`src/rtl/lcd_ctrl_if.sv`:
```
// Control and strobe bundle between the LCD sequencer and the LCD datapath / panel pins.
// The sequencer drives everything and the datapath and panel only observe it.
interface lcd_ctrl_if;
    logic [1:0] init_sel;
    logic [1:0] mux_sel;
    logic       data_sel;
    logic       DB_sel;
    logic       LCD_E;
    logic       LCD_RS;
    logic       LCD_RW;
    logic       ready;
    logic       frame_done;

    modport master (
        output init_sel,
        output mux_sel,
        output data_sel,
        output DB_sel,
        output LCD_E,
        output LCD_RS,
        output LCD_RW,
        output ready,
        output frame_done
    );

    modport slave (
        input init_sel,
        input mux_sel,
        input data_sel,
        input DB_sel,
        input LCD_E,
        input LCD_RS,
        input LCD_RW,
        input ready,
        input frame_done
    );
endinterface

```
`src/rtl/lcd_ctrl.sv`:
```
// HD44780-style LCD sequencer: power-up wait, 4-command init, then periodic
// frames of clear + 4 BCD digit writes, all with timed (non-polled) waits.
module lcd_ctrl #(
    parameter int CNT_W     = 23,
    parameter int T_PWRUP   = 750000,
    parameter int T_SETUP   = 2,
    parameter int T_EPW     = 12,
    parameter int T_HOLD    = 2,
    parameter int T_CMD     = 2000,
    parameter int T_CLR     = 82000,
    parameter int T_REFRESH = 5000000
) (
    input  logic       clk,
    input  logic       rst,
    lcd_ctrl_if.master lcd
);

    typedef enum logic [2:0] {
        S_PWRUP = 3'd0,
        S_SETUP = 3'd1,
        S_PULSE = 3'd2,
        S_HOLD  = 3'd3,
        S_WAIT  = 3'd4,
        S_IDLE  = 3'd5
    } state_t;

    // Counter reload values: a state lasts T_x cycles, exiting when the count reads 0.
    localparam logic [CNT_W-1:0] LD_PWRUP   = CNT_W'(T_PWRUP - 1);
    localparam logic [CNT_W-1:0] LD_SETUP   = CNT_W'(T_SETUP - 1);
    localparam logic [CNT_W-1:0] LD_EPW     = CNT_W'(T_EPW - 1);
    localparam logic [CNT_W-1:0] LD_HOLD    = CNT_W'(T_HOLD - 1);
    localparam logic [CNT_W-1:0] LD_CMD     = CNT_W'(T_CMD - 1);
    localparam logic [CNT_W-1:0] LD_CLR     = CNT_W'(T_CLR - 1);
    localparam logic [CNT_W-1:0] LD_REFRESH = CNT_W'(T_REFRESH - 1);

    localparam logic [2:0] STEP_CLEAR = 3'd3;
    localparam logic [2:0] STEP_LAST  = 3'd7;

    state_t           state_q, state_d;
    logic [CNT_W-1:0] cnt_q, cnt_d;
    logic [2:0]       step_q, step_d;
    logic [1:0]       init_sel_q, init_sel_d;
    logic [1:0]       mux_sel_q, mux_sel_d;
    logic             ready_q, ready_d;
    logic             frame_done_q, frame_done_d;
    logic             cnt_zero;

    assign cnt_zero = (cnt_q == '0);

    // State register
    always_ff @(posedge clk or posedge rst) begin
        if (rst) begin
            state_q      <= S_PWRUP;
            cnt_q        <= LD_PWRUP;
            step_q       <= 3'd0;
            init_sel_q   <= 2'b11;
            mux_sel_q    <= 2'b11;
            ready_q      <= 1'b0;
            frame_done_q <= 1'b0;
        end else begin
            state_q      <= state_d;
            cnt_q        <= cnt_d;
            step_q       <= step_d;
            init_sel_q   <= init_sel_d;
            mux_sel_q    <= mux_sel_d;
            ready_q      <= ready_d;
            frame_done_q <= frame_done_d;
        end
    end

    // Next-state logic
    always_comb begin
        state_d      = state_q;
        cnt_d        = cnt_q - CNT_W'(1);
        step_d       = step_q;
        ready_d      = ready_q;
        frame_done_d = 1'b0;

        case (state_q)
            S_PWRUP: begin
                if (cnt_zero) begin
                    state_d = S_SETUP;
                    cnt_d   = LD_SETUP;
                end
            end
            S_SETUP: begin
                if (cnt_zero) begin
                    state_d = S_PULSE;
                    cnt_d   = LD_EPW;
                end
            end
            S_PULSE: begin
                if (cnt_zero) begin
                    state_d = S_HOLD;
                    cnt_d   = LD_HOLD;
                end
            end
            S_HOLD: begin
                if (cnt_zero) begin
                    state_d = S_WAIT;
                    cnt_d   = (step_q == STEP_CLEAR) ? LD_CLR : LD_CMD;
                end
            end
            S_WAIT: begin
                if (cnt_zero) begin
                    if (step_q == STEP_LAST) begin
                        state_d      = S_IDLE;
                        cnt_d        = LD_REFRESH;
                        frame_done_d = 1'b1;
                        ready_d      = 1'b1;
                    end else begin
                        state_d = S_SETUP;
                        cnt_d   = LD_SETUP;
                        step_d  = step_q + 3'd1;
                    end
                end
            end
            S_IDLE: begin
                // A refresh frame skips the init commands and starts at clear.
                if (cnt_zero) begin
                    state_d = S_SETUP;
                    cnt_d   = LD_SETUP;
                    step_d  = STEP_CLEAR;
                end
            end
            default: begin
                state_d = S_PWRUP;
                cnt_d   = LD_PWRUP;
                step_d  = 3'd0;
            end
        endcase
    end

    // Step decode, registered alongside step so selects never glitch; unused
    // select keeps its previous value.
    always_comb begin
        init_sel_d = init_sel_q;
        mux_sel_d  = mux_sel_q;
        case (step_d)
            3'd0:    init_sel_d = 2'b11;
            3'd1:    init_sel_d = 2'b01;
            3'd2:    init_sel_d = 2'b10;
            3'd3:    init_sel_d = 2'b00;
            default: mux_sel_d  = ~step_d[1:0];
        endcase
    end

    // Output logic
    always_comb begin
        lcd.init_sel   = init_sel_q;
        lcd.mux_sel    = mux_sel_q;
        lcd.data_sel   = step_q[2];
        lcd.DB_sel     = 1'b0;
        lcd.LCD_E      = 1'b0;
        lcd.LCD_RS     = 1'b0;
        lcd.LCD_RW     = 1'b0;
        lcd.ready      = ready_q;
        lcd.frame_done = frame_done_q;
        case (state_q)
            S_SETUP, S_HOLD: begin
                lcd.DB_sel = 1'b1;
                lcd.LCD_RS = step_q[2];
            end
            S_PULSE: begin
                lcd.DB_sel = 1'b1;
                lcd.LCD_RS = step_q[2];
                lcd.LCD_E  = 1'b1;
            end
            default: ;
        endcase
    end

endmodule

```
`src/flat_wrapper.sv`:
```
// flat-port wrapper written by rule: the top's interface ports become plain ports
module lcd_ctrl_flat 
#(
    parameter int CNT_W     = 23,
    parameter int T_PWRUP   = 750000,
    parameter int T_SETUP   = 2,
    parameter int T_EPW     = 12,
    parameter int T_HOLD    = 2,
    parameter int T_CMD     = 2000,
    parameter int T_CLR     = 82000,
    parameter int T_REFRESH = 5000000
)
  (clk, rst, lcd_init_sel, lcd_mux_sel, lcd_data_sel, lcd_DB_sel, lcd_LCD_E, lcd_LCD_RS, lcd_LCD_RW, lcd_ready, lcd_frame_done);
  lcd_ctrl_if lcd_i ();
  input  logic clk;
  input  logic rst;
  output wire logic [$bits(lcd_i.init_sel)-1:0] lcd_init_sel;
  output wire logic [$bits(lcd_i.mux_sel)-1:0] lcd_mux_sel;
  output wire logic [$bits(lcd_i.data_sel)-1:0] lcd_data_sel;
  output wire logic [$bits(lcd_i.DB_sel)-1:0] lcd_DB_sel;
  output wire logic [$bits(lcd_i.LCD_E)-1:0] lcd_LCD_E;
  output wire logic [$bits(lcd_i.LCD_RS)-1:0] lcd_LCD_RS;
  output wire logic [$bits(lcd_i.LCD_RW)-1:0] lcd_LCD_RW;
  output wire logic [$bits(lcd_i.ready)-1:0] lcd_ready;
  output wire logic [$bits(lcd_i.frame_done)-1:0] lcd_frame_done;
  assign lcd_init_sel = lcd_i.init_sel;
  assign lcd_mux_sel = lcd_i.mux_sel;
  assign lcd_data_sel = lcd_i.data_sel;
  assign lcd_DB_sel = lcd_i.DB_sel;
  assign lcd_LCD_E = lcd_i.LCD_E;
  assign lcd_LCD_RS = lcd_i.LCD_RS;
  assign lcd_LCD_RW = lcd_i.LCD_RW;
  assign lcd_ready = lcd_i.ready;
  assign lcd_frame_done = lcd_i.frame_done;
  lcd_ctrl #(.CNT_W(CNT_W), .T_PWRUP(T_PWRUP), .T_SETUP(T_SETUP), .T_EPW(T_EPW), .T_HOLD(T_HOLD), .T_CMD(T_CMD), .T_CLR(T_CLR), .T_REFRESH(T_REFRESH)) u_core (.clk(clk), .rst(rst), .lcd(lcd_i));
endmodule
```
`config.mk`:
```
export PLATFORM = asap7
export DESIGN_NAME = lcd_ctrl_flat
export DESIGN_NICKNAME = d
export VERILOG_FILES = /design/src/rtl/lcd_ctrl_if.sv /design/src/rtl/lcd_ctrl.sv /design/src/flat_wrapper.sv
export SDC_FILE = /design/constraint.sdc
export NUM_CORES = 1
export LEC_CHECK = 0
export ABC_AREA = 1
export BUFFER_PORTS_ARGS = -buffer_cell BUFx4_ASAP7_75t_R
export CELL_PAD_IN_SITES_DETAIL_PLACEMENT = 1
export CELL_PAD_IN_SITES_GLOBAL_PLACEMENT = 1
export CORE_MARGIN = 1
export CORE_UTILIZATION = 53
export CORNER = TC
export CTS_CLUSTER_SIZE = 30
export DETAILED_ROUTE_END_ITERATION = 6
export HOLD_SLACK_MARGIN = 10.0
export PLACE_DENSITY_LB_ADDON = 0.1
export SYNTH_ARGS = -nofsm -noshare
export SYNTH_HDL_FRONTEND = slang
export SYNTH_SLANG_ARGS = --single-unit
```
`constraint.sdc`:
```
# times in ps, capacitances in fF
create_clock -name clk -period 770 [get_ports clk]
set_input_delay 154 -clock clk [delete_from_list [all_inputs] [get_ports clk]]
set_output_delay 154 -clock clk [all_outputs]
set_load 2 [all_outputs]
```
==> results.txt, run 1 <==
* Power spent charging and discharging nets: 20.1 uW
- Number of standard cells in the layout, taps in and fillers out: 327
- Worst setup slack before clock tree synthesis: ~390 ps
- Share of post-route cells with drive strength above 1: 0.229
- Number of routed nets with antenna violations: 0
- Of the total power, the share spent switching nets is 0.318.
* Proportion of synthesized flip-flops having asynchronous set or reset: 1.00
* Top cell types by occurrence after synthesis: 35 x DFFASRHQNx1_ASAP7_75t_R, 28 x INVx1_ASAP7_75t_R, 25 x NOR2x1_ASAP7_75t_R
- Clock skew on the completed layout was measured at between 6 and 7 ps.
- Clock tree synthesis found a total of 35 sinks.
- The number of different library cells used by synthesis comes to 28.
- The path class of the tightest hold or removal check is flop to flop.
- The most used flip-flop cell after synthesis is DFFASRHQNx1_ASAP7_75t_R.
- Setup violations remaining at the end of the flow were counted as 0.
- Buffers on Ports: 11
* Worst flop-to-flop path endpoint: u_core.state_q[2]$_DFFE_PP0P_
* Routed Wire Length: roughly 540 um
* Area taken by multi-input logic gates: roughly 16 um^2
- Each instance of the synthesized netlist takes up on average between 0.1 and 0.15 um^2.
* Row Count: 28
* Worst skew pair latency: roughly 53 ps
- TritonCTS clock tree: built
* Internal Power: ~43 uW
* Period Utilization, post-route: 0.571
- In the synthesized netlist, the number of instances is ~220.
- Synthesis-to-layout area growth: 14.5%
- Data arrival time of the worst path: between 200 and 300 ps
* Drt drc: 0
* DRC violation total after the first TritonRoute iteration: 20
* Layout filler cell count: 444
* Family with the most delay on the worst path: flip-flops
- The die is roughly 9.7 um tall.
* Post-DR vias/cell: slightly above 6
- Leftover overflow at the end of global routing: 0
- H-Tree Level Count: 2
- Measured along the x axis, the die boundary spans 9.68 um.
- Reg2reg setup slack: 384 ps
* Number of gates given a new drive strength after cts: 0
* Data required time of the critical path: 616 ps
- The share of total power dissipated in the clock network is 0.414.
* Detail Route M3 WL: 287 um
- The worst setup path is launched from a flop.
* Full die area: between 90 and 100 um^2
- Total Neg Setup Slack: 0 ps
- Critical Path Stages: 5
- STA classifies the critical path endpoint as an output port.
- After the last flow step, the layout net total stands at 273.
- Final weighted congestion in routability-driven placement: around 0.55
- Cell accounting for the most synthesized area: DFFASRHQNx1_ASAP7_75t_R
- Parity-gate share of the synthesized area counting xor and xnor cells: 0.0565
- In this run, CTS created clock tree buffers numbering 5.
- Clock Path Buffers: 2
- Critical path's largest stage delay: between 90 and 100 ps
- Setup repair after global routing left no endpoint under its margin.
* Worst reg2reg path startpoint: u_core.cnt_q[9]$_DFF_PP0_
- Termination of the worst setup path: lcd_LCD_RS
* Critical path startpoint: u_core.state_q[2]$_DFFE_PP0P_
- The number of setup buffers added after CTS is 0.
* Sequential Area: about 13 um^2
- Effective utilization at floorplan: 0.543
- Across the VDD grid, the largest voltage drop is around 0.50 mV.
- Worst-path clk slew: approximately 34 ps
- In this run, synthesis produced a sequential element count of 35.
- The area fraction in compound gates after synthesis is 0.164.
* Dominant cell by count in the synthesized netlist: DFFASRHQNx1_ASAP7_75t_R
* Placed inst area: 35.3 um^2
* Top sig layer: M5
- The first detailed-routing pass ran for 4 iterations.
* Leakage power of the design: between 0.03 and 0.04 uW
* Post-synthesis cell area: roughly 31 um^2
* CP max FO: 7
* Post-route M2 wirelength: roughly 210 um
- Number of placed cells counting well taps: between 300 and 400
- Share of total power in combinational logic: 0.042
- Of the total synthesized cell area, the portion taken by full adders, half adders and majority gates is 0.
- Sequential Power Share: 0.545
- Dpl hpwl: about 420 um
* Sequential cell area fraction in the yosys report: 0.425
* Count of final max-slew check failures: 0
- Detail-routed net length per standard cell: approximately 1.6 um
- Slowest CP cell: DFFASRHQNx1_ASAP7_75t_R
- Total inserted antenna cells: 0
* Synthesis warning total: 1
- The number of global-route vias before repair came to approximately 1900.
- The critical path in this run is classified as flop to output port.
- In the detailed route, the total length drawn on M4 is between 20 and 30 um.
* Timing-limited maximum frequency: between 2 and 2.5 GHz
* Total Routing Usage GR: 0.0787
* Core region area: around 58 um^2
- At the pin with the least slew margin, the transition time is around 130 ps.
- Across the run, the number of max-cap violations was 0.
- Slew Limit Headroom: 0.602
* Largest net degree at the start of global routing: 36
* Post-synthesis share of cell area spent on and, or, nand and nor gates: 0.297
- Cell breakdown of the critical path: INVx2 -> NOR2x1 -> AO21x1 -> AND2x2 -> BUFx4
* Area share of the largest cell type after synthesis: 0.425
* Via Count: between 1500 and 2000
- Largest family of logic cells by synthesized area: simple AND/OR/NAND/NOR gates
* Hold violation total from the final report: 0
* First-pass GRT wire length: 899 um
* Result of the run: complete, no violations
- In this run the power density over the cells is between 1500 and 2000 nW/um^2.
* Buf/Inv on CP: 2
- Fin crit period: ~440 ps
- 13 I/O pins were placed.
- After clock tree synthesis, the flow added hold-fix buffers numbering 0.
* Largest cells by area after synthesis: DFFASRHQNx1_ASAP7_75t_R 42%, NOR2x1_ASAP7_75t_R 7.0%, NAND2x1_ASAP7_75t_R 6.7%, OAI21x1_ASAP7_75t_R 6.7%, AO21x1_ASAP7_75t_R 3.9%
- Root buffer cell: BUFx2_ASAP7_75t_R
* Number of cells traversed by the worst register-to-register path: 7
- Final Worst Setup Slack: roughly 330 ps
- Once layout is done, the placed cells without fillers occupy about 36 um^2.
==> routing by layer <==
layer,track usage,vias up
M5,0.0221,0
M4,0.0203,12
M2,0.174,1137
M1,-,761
M7,0,-
M3,0.166,72
M6,0,0
==> worst min-delay path by stage <==
stage                                       from                            to  slack, ps  cells past startpoint
global route        u_core.lcd.ready$_DFFE_PP0P_  u_core.lcd.ready$_DFFE_PP0P_         56                      1
finish              u_core.lcd.ready$_DFFE_PP0P_  u_core.lcd.ready$_DFFE_PP0P_         54                      1
floorplan           u_core.lcd.ready$_DFFE_PP0P_  u_core.lcd.ready$_DFFE_PP0P_         54                      1
detailed placement  u_core.lcd.ready$_DFFE_PP0P_  u_core.lcd.ready$_DFFE_PP0P_         56                      1
CTS                 u_core.lcd.ready$_DFFE_PP0P_  u_core.lcd.ready$_DFFE_PP0P_         55                      1
global placement    u_core.lcd.ready$_DFFE_PP0P_  u_core.lcd.ready$_DFFE_PP0P_         56                      1
==> through the flow <==
stage	hold slack [ps]	total power [uW]	utilization
after CTS	54.9	63.3	0.622
after detailed placement	56.0	38.3	0.613
after floorplan	53.8	37.9	-
after global routing	55.8	65.0	0.622
after global placement	56.0	38.3	0.613
final	54.5	63.2	0.622
==> final cells by class <==
cell class | instances | area share
well taps | 56 | 0.0456
clock inverters | 1 | 0.00204
multi-input cells | 150 | 0.452
tie cells | 36 | 0.0440
repair buffers | 12 | 0.0338
inverters | 31 | 0.0395
clock buffers | 6 | 0.0122
flip-flops and latches | 35 | 0.371
==> power by group through the flow <==
stage,sequential [uW],combinational (uW),clock (uW)
after global placement,35.7,2.58,0
after detailed placement,35.7,2.59,0
after CTS,34.4,2.59,26.3
after global routing,34.4,2.89,27.7
final,34.4,2.64,26.2
after floorplan,35.7,2.21,0
==> logic make-up (layout without fill, tap and decap cells) <==
kind of cell	Yosys count	after routing
AOI/OAI and AO/OA	48	48
DFF	35	35
xor gates and xnor gates	11	11
other	2	36
buffers and inverters	34	50
and+or+nand+nor	91	91
==> cells in the final DEF (no fill, tap or decap), types with 2 or more instances in the layout <==
master	n
OR3x1_ASAP7_75t_R	6
NAND3x1_ASAP7_75t_R	5
INVx1_ASAP7_75t_R	28
AOI21x1_ASAP7_75t_R	6
AO21x1_ASAP7_75t_R	14
INVx2_ASAP7_75t_R	2
NOR3x1_ASAP7_75t_R	2
AND3x1_ASAP7_75t_R	8
XNOR2x2_ASAP7_75t_R	6
NAND2x2_ASAP7_75t_R	7
DFFASRHQNx1_ASAP7_75t_R	35
BUFx2_ASAP7_75t_R	6
NOR2x2_ASAP7_75t_R	4
XOR2x2_ASAP7_75t_R	5
OA21x2_ASAP7_75t_R	8
TIEHIx1_ASAP7_75t_R	35
NOR2x1_ASAP7_75t_R	25
OAI21x1_ASAP7_75t_R	18
INVx3_ASAP7_75t_R	2
AND2x2_ASAP7_75t_R	8
BUFx4_ASAP7_75t_R	11
NAND2x1_ASAP7_75t_R	24
==> sequential cells by signal (all words and copies together), names as in the netlist <==
name	count
u_core.cnt_q	23
u_core.state_q	3
u_core.step_q	3
u_core.lcd.init_sel	2
u_core.lcd.mux_sel	2
u_core.lcd.frame_done	1
u_core.lcd.ready	1
(Power assumes the default switching activity.)
==> run 2, diff against run 1 <==
--- a/config.mk
+++ b/config.mk
@@ -5,12 +5,12 @@
 export SDC_FILE = /design/constraint.sdc
 export NUM_CORES = 1
 export LEC_CHECK = 0
-export ABC_AREA = 1
+export ABC_AREA = 0
 export BUFFER_PORTS_ARGS = -buffer_cell BUFx4_ASAP7_75t_R
 export CELL_PAD_IN_SITES_DETAIL_PLACEMENT = 1
 export CELL_PAD_IN_SITES_GLOBAL_PLACEMENT = 1
 export CORE_MARGIN = 1
-export CORE_UTILIZATION = 53
+export CORE_UTILIZATION = 50
 export CORNER = TC
 export CTS_CLUSTER_SIZE = 30
 export DETAILED_ROUTE_END_ITERATION = 6
==> constraint.sdc (replaced) <==
# times in ps, capacitances in fF
create_clock -name clk -period 443 [get_ports clk]
set_input_delay 88.6 -clock clk [delete_from_list [all_inputs] [get_ports clk]]
set_output_delay 88.6 -clock clk [all_outputs]
set_load 2 [all_outputs]
==> run 2 against run 1 <==
Non-clock buffer count unchanged. Sequential share of layout area up 2.4 points. Sequential power rose by 74%. Final cell count down 8.9%. Highest routed layer unchanged. Combinational power grew 81%.
==> results.txt, run 2 <==
- Result of the run: complete, no violations
* Critical path's largest stage delay: roughly 77 ps
* Number of gates given a new drive strength after cts: 0
- The H-tree was split into 2 levels.
* Fraction of the mapped netlist area in adder cells: 0
- Setup violations remaining at the end of the flow were counted as 0.
- The share of synthesized area in the top cell type comes to 0.458.
* Placed inst area: between 30 and 40 um^2
* Sequential cell area fraction in the yosys report: 0.458
- In the final layout, the share of cells above drive strength 1 is 0.328.
- For this run, design rule violations remaining after detail routing come to 0.
- Top cell types by occurrence after synthesis: 35 x DFFASRHQNx1_ASAP7_75t_R, 17 x AND2x2_ASAP7_75t_R, 17 x INVx1_ASAP7_75t_R
- Setup repair after global routing missed its margin: false
- Worst-path clk slew: between 30 and 40 ps
- Total power consumption of the routed design: roughly 120 uW
* Hold Path Cell Cnt: 1
- The total count of hold-check failures in the final report was 0.
- Leftover overflow at the end of global routing: 0
- Data arrival time of the worst path: about 380 ps
* Final standard cell area without fillers: approximately 34 um^2
* Root buffer cell: BUFx2_ASAP7_75t_R
* Proportion of synthesized flip-flops having asynchronous set or reset: 1.00
- Input and output buffers added on the ports amount to 11.
- Hold/Removal Path Class: flop to flop
* Number of nets in the final layout: around 250
* DRC violation total after the first TritonRoute iteration: 30
- In the detailed route, the total length drawn on M4 is 33 um.
* Post-route M2 wirelength: 204 um
- Worst setup slack before clock tree synthesis: 103 ps
* Routed Wire Length: 542 um
- Detail-routed net length per standard cell: between 1.5 and 2 um
- For this design the static power due to leakage is between 0.02 and 0.03 uW.
* Synthesis-to-layout area growth: 16.2%
- Dominant cell by count in the synthesized netlist: DFFASRHQNx1_ASAP7_75t_R
* Largest family of logic cells by synthesized area: simple AND/OR/NAND/NOR gates
- Of the total synthesized cell area, the portion taken by AND, OR, NAND and NOR gates is 0.273.
* Reg2reg setup slack: between 90 and 100 ps
- From left edge to right edge, the die measures 9.61 um.
- Clock latency on the worst-skew pair, taken at its later pin, is roughly 53 ps.
- The tool flagged a number of max-cap violations equal to 0.
- Synthesized flop and latch total: 35
- After routing, the total negative slack on setup checks comes to 0 ps.
* Detail Route M3 WL: 292 um
* Tightest Pin Transition: 152 ps
- Largest vdd supply drop: 1.02 mV
- Fin crit period: roughly 340 ps
- The tree built by TritonCTS fans out to 35 sinks.
- Final Worst Setup Slack: about 100 ps
* Total power per unit cell area: ~3700 nW/um^2
- Registers with the highest flip-flop counts: u_core.cnt_q x23, u_core.state_q x3, u_core.step_q x3
- Dpl hpwl: 417 um
- Of all cell types, the one taking the most synthesized area is DFFASRHQNx1_ASAP7_75t_R.
* Total Routing Usage GR: 0.0795
- Post-synthesis cell area: 29.0 um^2
- The signal on the critical path passes through AND4x1 -> AND2x4 -> AND3x1 -> AOI221x1 -> AND2x2 -> AOI21x1.
- Of the available clock period, the critical path in the final layout requires 0.776.
- Vert. Die Dim: between 9 and 10 um
- The first global-routing pass estimated about 900 um of wire.
- The count of nets left with antenna violations once routing finished came out at 0.
- Parity-gate share of the synthesized area counting xor and xnor cells: 0.0942
* Number of cells produced by synthesis: ~190
- Number of global-route vias before repair: ~1900
- Mean post-synth cell area: 0.149 um^2
* Slowest CP cell: DFFASRHQNx1_ASAP7_75t_R
- Timing-limited maximum frequency: just under 3 GHz
- No sink is reached through more buffers than the 2 on the longest clock path.
- Number of distinct library cells after synthesis: 31
- In this run the core area contains 27 standard-cell rows.
* Most used flip-flop cell after synthesis: DFFASRHQNx1_ASAP7_75t_R
* CP max FO: 7
- Final weighted congestion in routability-driven placement: 0.555
- Clock tree synthesis inserted a total of 5 buffers.
- Via Count: 1929
- The area fraction in compound gates after synthesis came to 0.128.
- Number of cells traversed by the worst register-to-register path: 6
- After synthesis, the cell types taking the most area are DFFASRHQNx1_ASAP7_75t_R 46%, XNOR2x2_ASAP7_75t_R 8.9%, AND2x2_ASAP7_75t_R 5.1%, AO21x1_ASAP7_75t_R 4.8%, AND3x1_ASAP7_75t_R 4.5%.
* Post-CTS Repair Setup Buffers: 0
- Endpoint class of the critical path: flop
* First-pass iteration count of the detailed router: 3
* Number of flip-flops in the largest register: 23
- Count of hold-fix buffers inserted at cts: 0
- STA classifies the critical path startpoint as a flop.
- Setup CP Type: flop to flop
- Effective utilization at floorplan: 0.525
- Total inserted antenna cells: 0
- The number of pins exceeding their max-slew limit in the final report is 0.
* Data required time of the critical path: between 400 and 500 ps
- During I/O placement, the number of pins put on the boundary was 13.
- Full die area: roughly 92 um^2
- Post-DR vias/cell: about 6.5
* TritonCTS clock tree: built
* Synthesis warning total: 1
- Slew Limit Headroom: 0.523
- Post-Route Skew: 5.99 ps
- The floorplan step defined a core boundary enclosing around 55 um^2.
- Most flops, register: u_core.cnt_q
- Commonest cells after routing, fill and taps aside: 35 x DFFASRHQNx1_ASAP7_75t_R, 35 x TIEHIx1_ASAP7_75t_R, 17 x INVx1_ASAP7_75t_R, 17 x AND2x2_ASAP7_75t_R
- Largest net degree at the start of global routing: 22
==> run 2: changes by cell type in the layout (fill, tap and decap cells not counted), moves of 7 or more <==
cell / before / now
AND4x1_ASAP7_75t_R: 0 / 8
OAI21x1_ASAP7_75t_R: 18 / 1
XNOR2x2_ASAP7_75t_R: 6 / 16
NOR2x1_ASAP7_75t_R: 25 / 7
NAND2x2_ASAP7_75t_R: 7 / 0
OR2x2_ASAP7_75t_R: 0 / 11
AND3x1_ASAP7_75t_R: 8 / 15
AND2x2_ASAP7_75t_R: 8 / 17
NAND2x1_ASAP7_75t_R: 24 / 9
INVx1_ASAP7_75t_R: 28 / 17
==> run 2: where the power goes <==
group | total [uW] | switching [uW] | leakage [uW] | internal [uW]
clock | 58.5 | 29.8 | 0.000887 | 28.7
sequential | 59.9 | 0 | 0.00572 | 59.8
combinational | 4.78 | 4.21 | 0.0228 | 0.553
==> run 2: logic make-up after synthesis <==
family,Yosys count
AOI/OAI and AO/OA,35
xor gates and xnor gates,17
buffers and inverters,22
DFF,35
other,2
and+or+nand+nor,83
==> run 2: final cells by class <==
cell class                 count  area [um^2]
clock buffer                   8        0.787
fill                         402         21.5
inverter                      18        0.802
multi-input combinational    135         14.4
sequential                    35         13.3
tap                           54         1.57
tie                           36         1.57
timing repair buffer          12         1.27
==> run 2: path summary, 6_finish.rpt <==
kind / startpoint / endpoint
min: u_core.lcd.ready$_DFFE_PP0P_ / u_core.lcd.ready$_DFFE_PP0P_
min in group asynchronous: rst / u_core.step_q[2]$_DFF_PP0_
max in group asynchronous: rst / u_core.cnt_q[5]$_DFF_PP1_
max reg2reg: u_core.cnt_q[0]$_DFF_PP1_ / u_core.lcd.mux_sel[1]$_DFFE_PP1N_
min reg2reg: u_core.lcd.ready$_DFFE_PP0P_ / u_core.lcd.ready$_DFFE_PP0P_
max: u_core.cnt_q[0]$_DFF_PP1_ / u_core.lcd.mux_sel[1]$_DFFE_PP1N_
==> run 2: per-layer routing <==
metal	track usage	part of all wire	vias up
M6	0	0	0
M2	0.165	0.38	1106
M4	0.0224	0.061	14
M5	0.0229	0.022	0
M1	-	-	715
M7	0	0	-
M3	0.174	0.54	94
==> run 2: stage by stage <==
step	hold WS, ps	instances	utilization
floorplan	53.9	228	-
global placement	55.8	290	0.596
detailed placement	56.3	290	0.596
CTS	55.1	298	0.610
global route	57.7	298	0.610
finish	54.7	298	0.610
==> run 2: critical path: cells and delay by family, from the launching register on <==
family             cells  cell delay, ps
AOI/OAI and AO/OA      2              69
DFF                    1              77
and+or+nand+nor        4             175
==> run 3, diff against run 2 <==
--- a/config.mk
+++ b/config.mk
@@ -5,7 +5,7 @@
 export SDC_FILE = /design/constraint.sdc
 export NUM_CORES = 1
 export LEC_CHECK = 0
-export ABC_AREA = 0
+export ABC_AREA = 1
 export BUFFER_PORTS_ARGS = -buffer_cell BUFx4_ASAP7_75t_R
 export CELL_PAD_IN_SITES_DETAIL_PLACEMENT = 1
 export CELL_PAD_IN_SITES_GLOBAL_PLACEMENT = 1
==> constraint.sdc (replaced) <==
# times in ps, capacitances in fF
create_clock -name clk -period 320 [get_ports clk]
set_input_delay 64 -clock clk [delete_from_list [all_inputs] [get_ports clk]]
set_output_delay 64 -clock clk [all_outputs]
set_load 2 [all_outputs]
==> run 3 against run 2 <==
Cell area is 10% higher. Via count up 8.4%. Worst hold slack worse by 1.8 ps. Wire length increased by 11%. Non-clock buffer count increased by 11. Worst setup slack lost 89 ps. Combinational power grew 35%. Sequential share of layout area down 3.6 points. Clock skew decreased by 0.49 ps. Flip-flop and latch count unchanged. Maximum frequency up 11%. Largest cell class unchanged.
==> results.txt, run 3 (synthesis gave the netlist of run 1 again) <==
- The run finished with clean final reports.
- In the layout the commonest cells are 35 x DFFASRHQNx1_ASAP7_75t_R, 35 x TIEHIx1_ASAP7_75t_R, 27 x INVx1_ASAP7_75t_R.
* Detail Route M3 WL: about 350 um
* Endpoint class of the critical path: flop
* Number of routed nets with antenna violations: 0
* CP max FO: 8
- Worst-path clk slew: 33 ps
- The first routing iteration left 23 violations.
- Top sig layer: M5
* Clock Path Buffers: 2
* Final setup violation count: 0
- In the finished design, the share of the clock period the worst path needs comes to 0.968.
* Buffers on Ports: 11
- In this run, CTS created clock tree buffers numbering 5.
- Top-level port count: 13
* TritonCTS clock tree: built
- The critical path is of the flop to flop type.
- Routed Wire Length: about 600 um
- The total count of hold-check failures in the final report was 0.
- At the pin with the least slew margin, the transition time is roughly 130 ps.
- STA classifies the critical path startpoint as a flop.
- Worst hold slack: 52.9 ps
- Row Count: 28
- The worst register-to-register path begins at u_core.cnt_q[6]$_DFF_PP0_.
- Final Worst Setup Slack: 10.3 ps
- Summing all placed instances gives a cell area of between 30 and 40 um^2.
* Post-DR vias/cell: 6.17
- The worst-case IR drop observed on VDD is about 1.6 mV.
- The worst pin sits at a relative slew slack of 0.601.
- Across the run, the number of max-cap violations was 0.
- Root buffer cell: BUFx2_ASAP7_75t_R
- Total power per unit cell area: about 4700 nW/um^2
- After detailed routing, the average wire length per cell comes to around 1.8 um.
- Fin crit period: 310 ps
- Static timing analysis puts the maximum clock frequency at 3.23 GHz.
* Number of nets in the final layout: roughly 280
- Data arrival time of the worst path: between 300 and 400 ps
* Worst setup slack before clock tree synthesis: between 7 and 8 ps
* Number of cells traversed by the worst register-to-register path: 8
- Number of flip-flops in the largest register: 23
- The largest registers in the layout are u_core.cnt_q x23, u_core.state_q x3, u_core.step_q x3.
- In this run the static leakage power is ~0.034 uW.
- First-pass iteration count of the detailed router: 2
- Total M4 wirelength after detailed routing: between 20 and 30 um
- The clock net in this run drives a total of 35 sinks.
* Via Count: approximately 2100
* Setup repair after global routing missed its margin: false
- First-pass GRT wire length: slightly below 1000 um
* Number of global-route vias before repair: roughly 2000
- Setup slack on the worst reg-to-reg path comes out at 10 ps.
- CTS built an H-tree with a depth of 2.
- The total area inside the core boundary comes to ~59 um^2.
* Chip width: approximately 10 um
* Largest net degree at the start of global routing: 36
- Effective utilization at floorplan: 0.528
- The die covers a little under 100 um^2.
* Total Neg Setup Slack: 0 ps
- Most flops, register: u_core.cnt_q
- In the final layout, the share of cells above drive strength 1 is 0.265.
* Post-Route Skew: approximately 5.5 ps
- Relative to the synthesized area, the layout overhead comes to 18.6%.
* Worst skew pair latency: between 50 and 60 ps
* Total inserted antenna cells: 0
- Count of final max-slew check failures: 0
- Final weighted congestion in routability-driven placement: ~0.55
- In this run the worst setup path terminates at u_core.step_q[2]$_DFF_PP0_.
- Global routing finished with a remaining overflow of 0.
- The endpoint identified for the worst register-to-register timing path is u_core.step_q[2]$_DFF_PP0_.
- Data required time of the critical path: 354 ps
- After legalization and detailed placement, the total HPWL measured ~470 um.
- Total Routing Usage GR: 0.0799
* Vert. Die Dim: just under 10 um
* Post-route M2 wirelength: just over 200 um
- Once layout is done, the placed cells without fillers occupy approximately 37 um^2.
- Critical path startpoint: u_core.cnt_q[6]$_DFF_PP0_
- Hold/Removal Path Class: input pin to asynchronous set/reset pin
- In the routed design, unresolved DRC markers number 0.
==> run 3: changes by cell type in the layout (fill, tap and decap cells not counted), moves of 11 or more <==
cell                 previous run  this run
OR2x2_ASAP7_75t_R              11         0
NOR2x1_ASAP7_75t_R              7        25
OAI21x1_ASAP7_75t_R             1        18
BUFx3_ASAP7_75t_R               0        12
NAND2x1_ASAP7_75t_R             9        24
==> run 3: area by class of cell <==
type,instances,area [um^2]
Tap cell,56,1.63
Clock buffer,7,0.744
Multi-Input combinational cell,150,16.2
Inverter,31,1.43
Tie cell,36,1.57
Timing Repair Buffer,23,2.17
Sequential cell,35,13.3
Clock inverter,1,0.0729
Fill cell,445,22.1
==> run 3: metrics by stage <==
stage | power, uW | util | instances
6_report | 175 | 0.626 | 339
5_1_grt | 180 | 0.626 | 339
4_1_cts | 175 | 0.621 | 336
3_5_place_dp | 92.1 | 0.606 | 327
3_3_place_gp | 92.1 | 0.606 | 327
2_1_floorplan | 91.2 | - | 255
==> run 3: power by group <==
part           internal, uW  switching, uW
sequential             82.8              0
clock                  40.6           45.1
combinational         0.560           5.86
==> run 3: worst min-delay path by stage <==
stage	endpoint	slack, ps	start
final	u_core.lcd.ready$_DFFE_PP0P_	53	rst
after CTS	u_core.lcd.frame_done$_DFF_PP0_	54	rst
after global placement	u_core.lcd.ready$_DFFE_PP0P_	55	u_core.lcd.ready$_DFFE_PP0P_
after detailed placement	u_core.lcd.ready$_DFFE_PP0P_	58	u_core.lcd.ready$_DFFE_PP0P_
after global routing	u_core.lcd.ready$_DFFE_PP0P_	53	rst
after floorplan	u_core.lcd.ready$_DFFE_PP0P_	54	u_core.lcd.ready$_DFFE_PP0P_
==> run 3: per-layer routing <==
metal  track usage  up-vias
M1               -      784
M2           0.151     1222
M3           0.193       70
M4          0.0190       16
M5          0.0202        0
M6               0        0
M7               0        -
==> run 3: repair_timing <==
action | in CTS | in global routing
resized for setup | 0 | 1
hold buffers | 0 | 0
setup endpoints to repair | 1 | 5
gates cloned | 0 | 0
setup buffers | 1 | 3
pin swaps | 0 | 2
==> run 3: critical path, cell delays in order, from the launching register on <==
cell,delay (ps)
DFFASRHQNx1_ASAP7_75t_R,85
NAND2x2_ASAP7_75t_R,26
NOR2x1_ASAP7_75t_R,23
NAND2x2_ASAP7_75t_R,24
NOR3x1_ASAP7_75t_R,25
BUFx3_ASAP7_75t_R,35
AOI21x1_ASAP7_75t_R,30
NOR2x2_ASAP7_75t_R,23
INVx2_ASAP7_75t_R,17
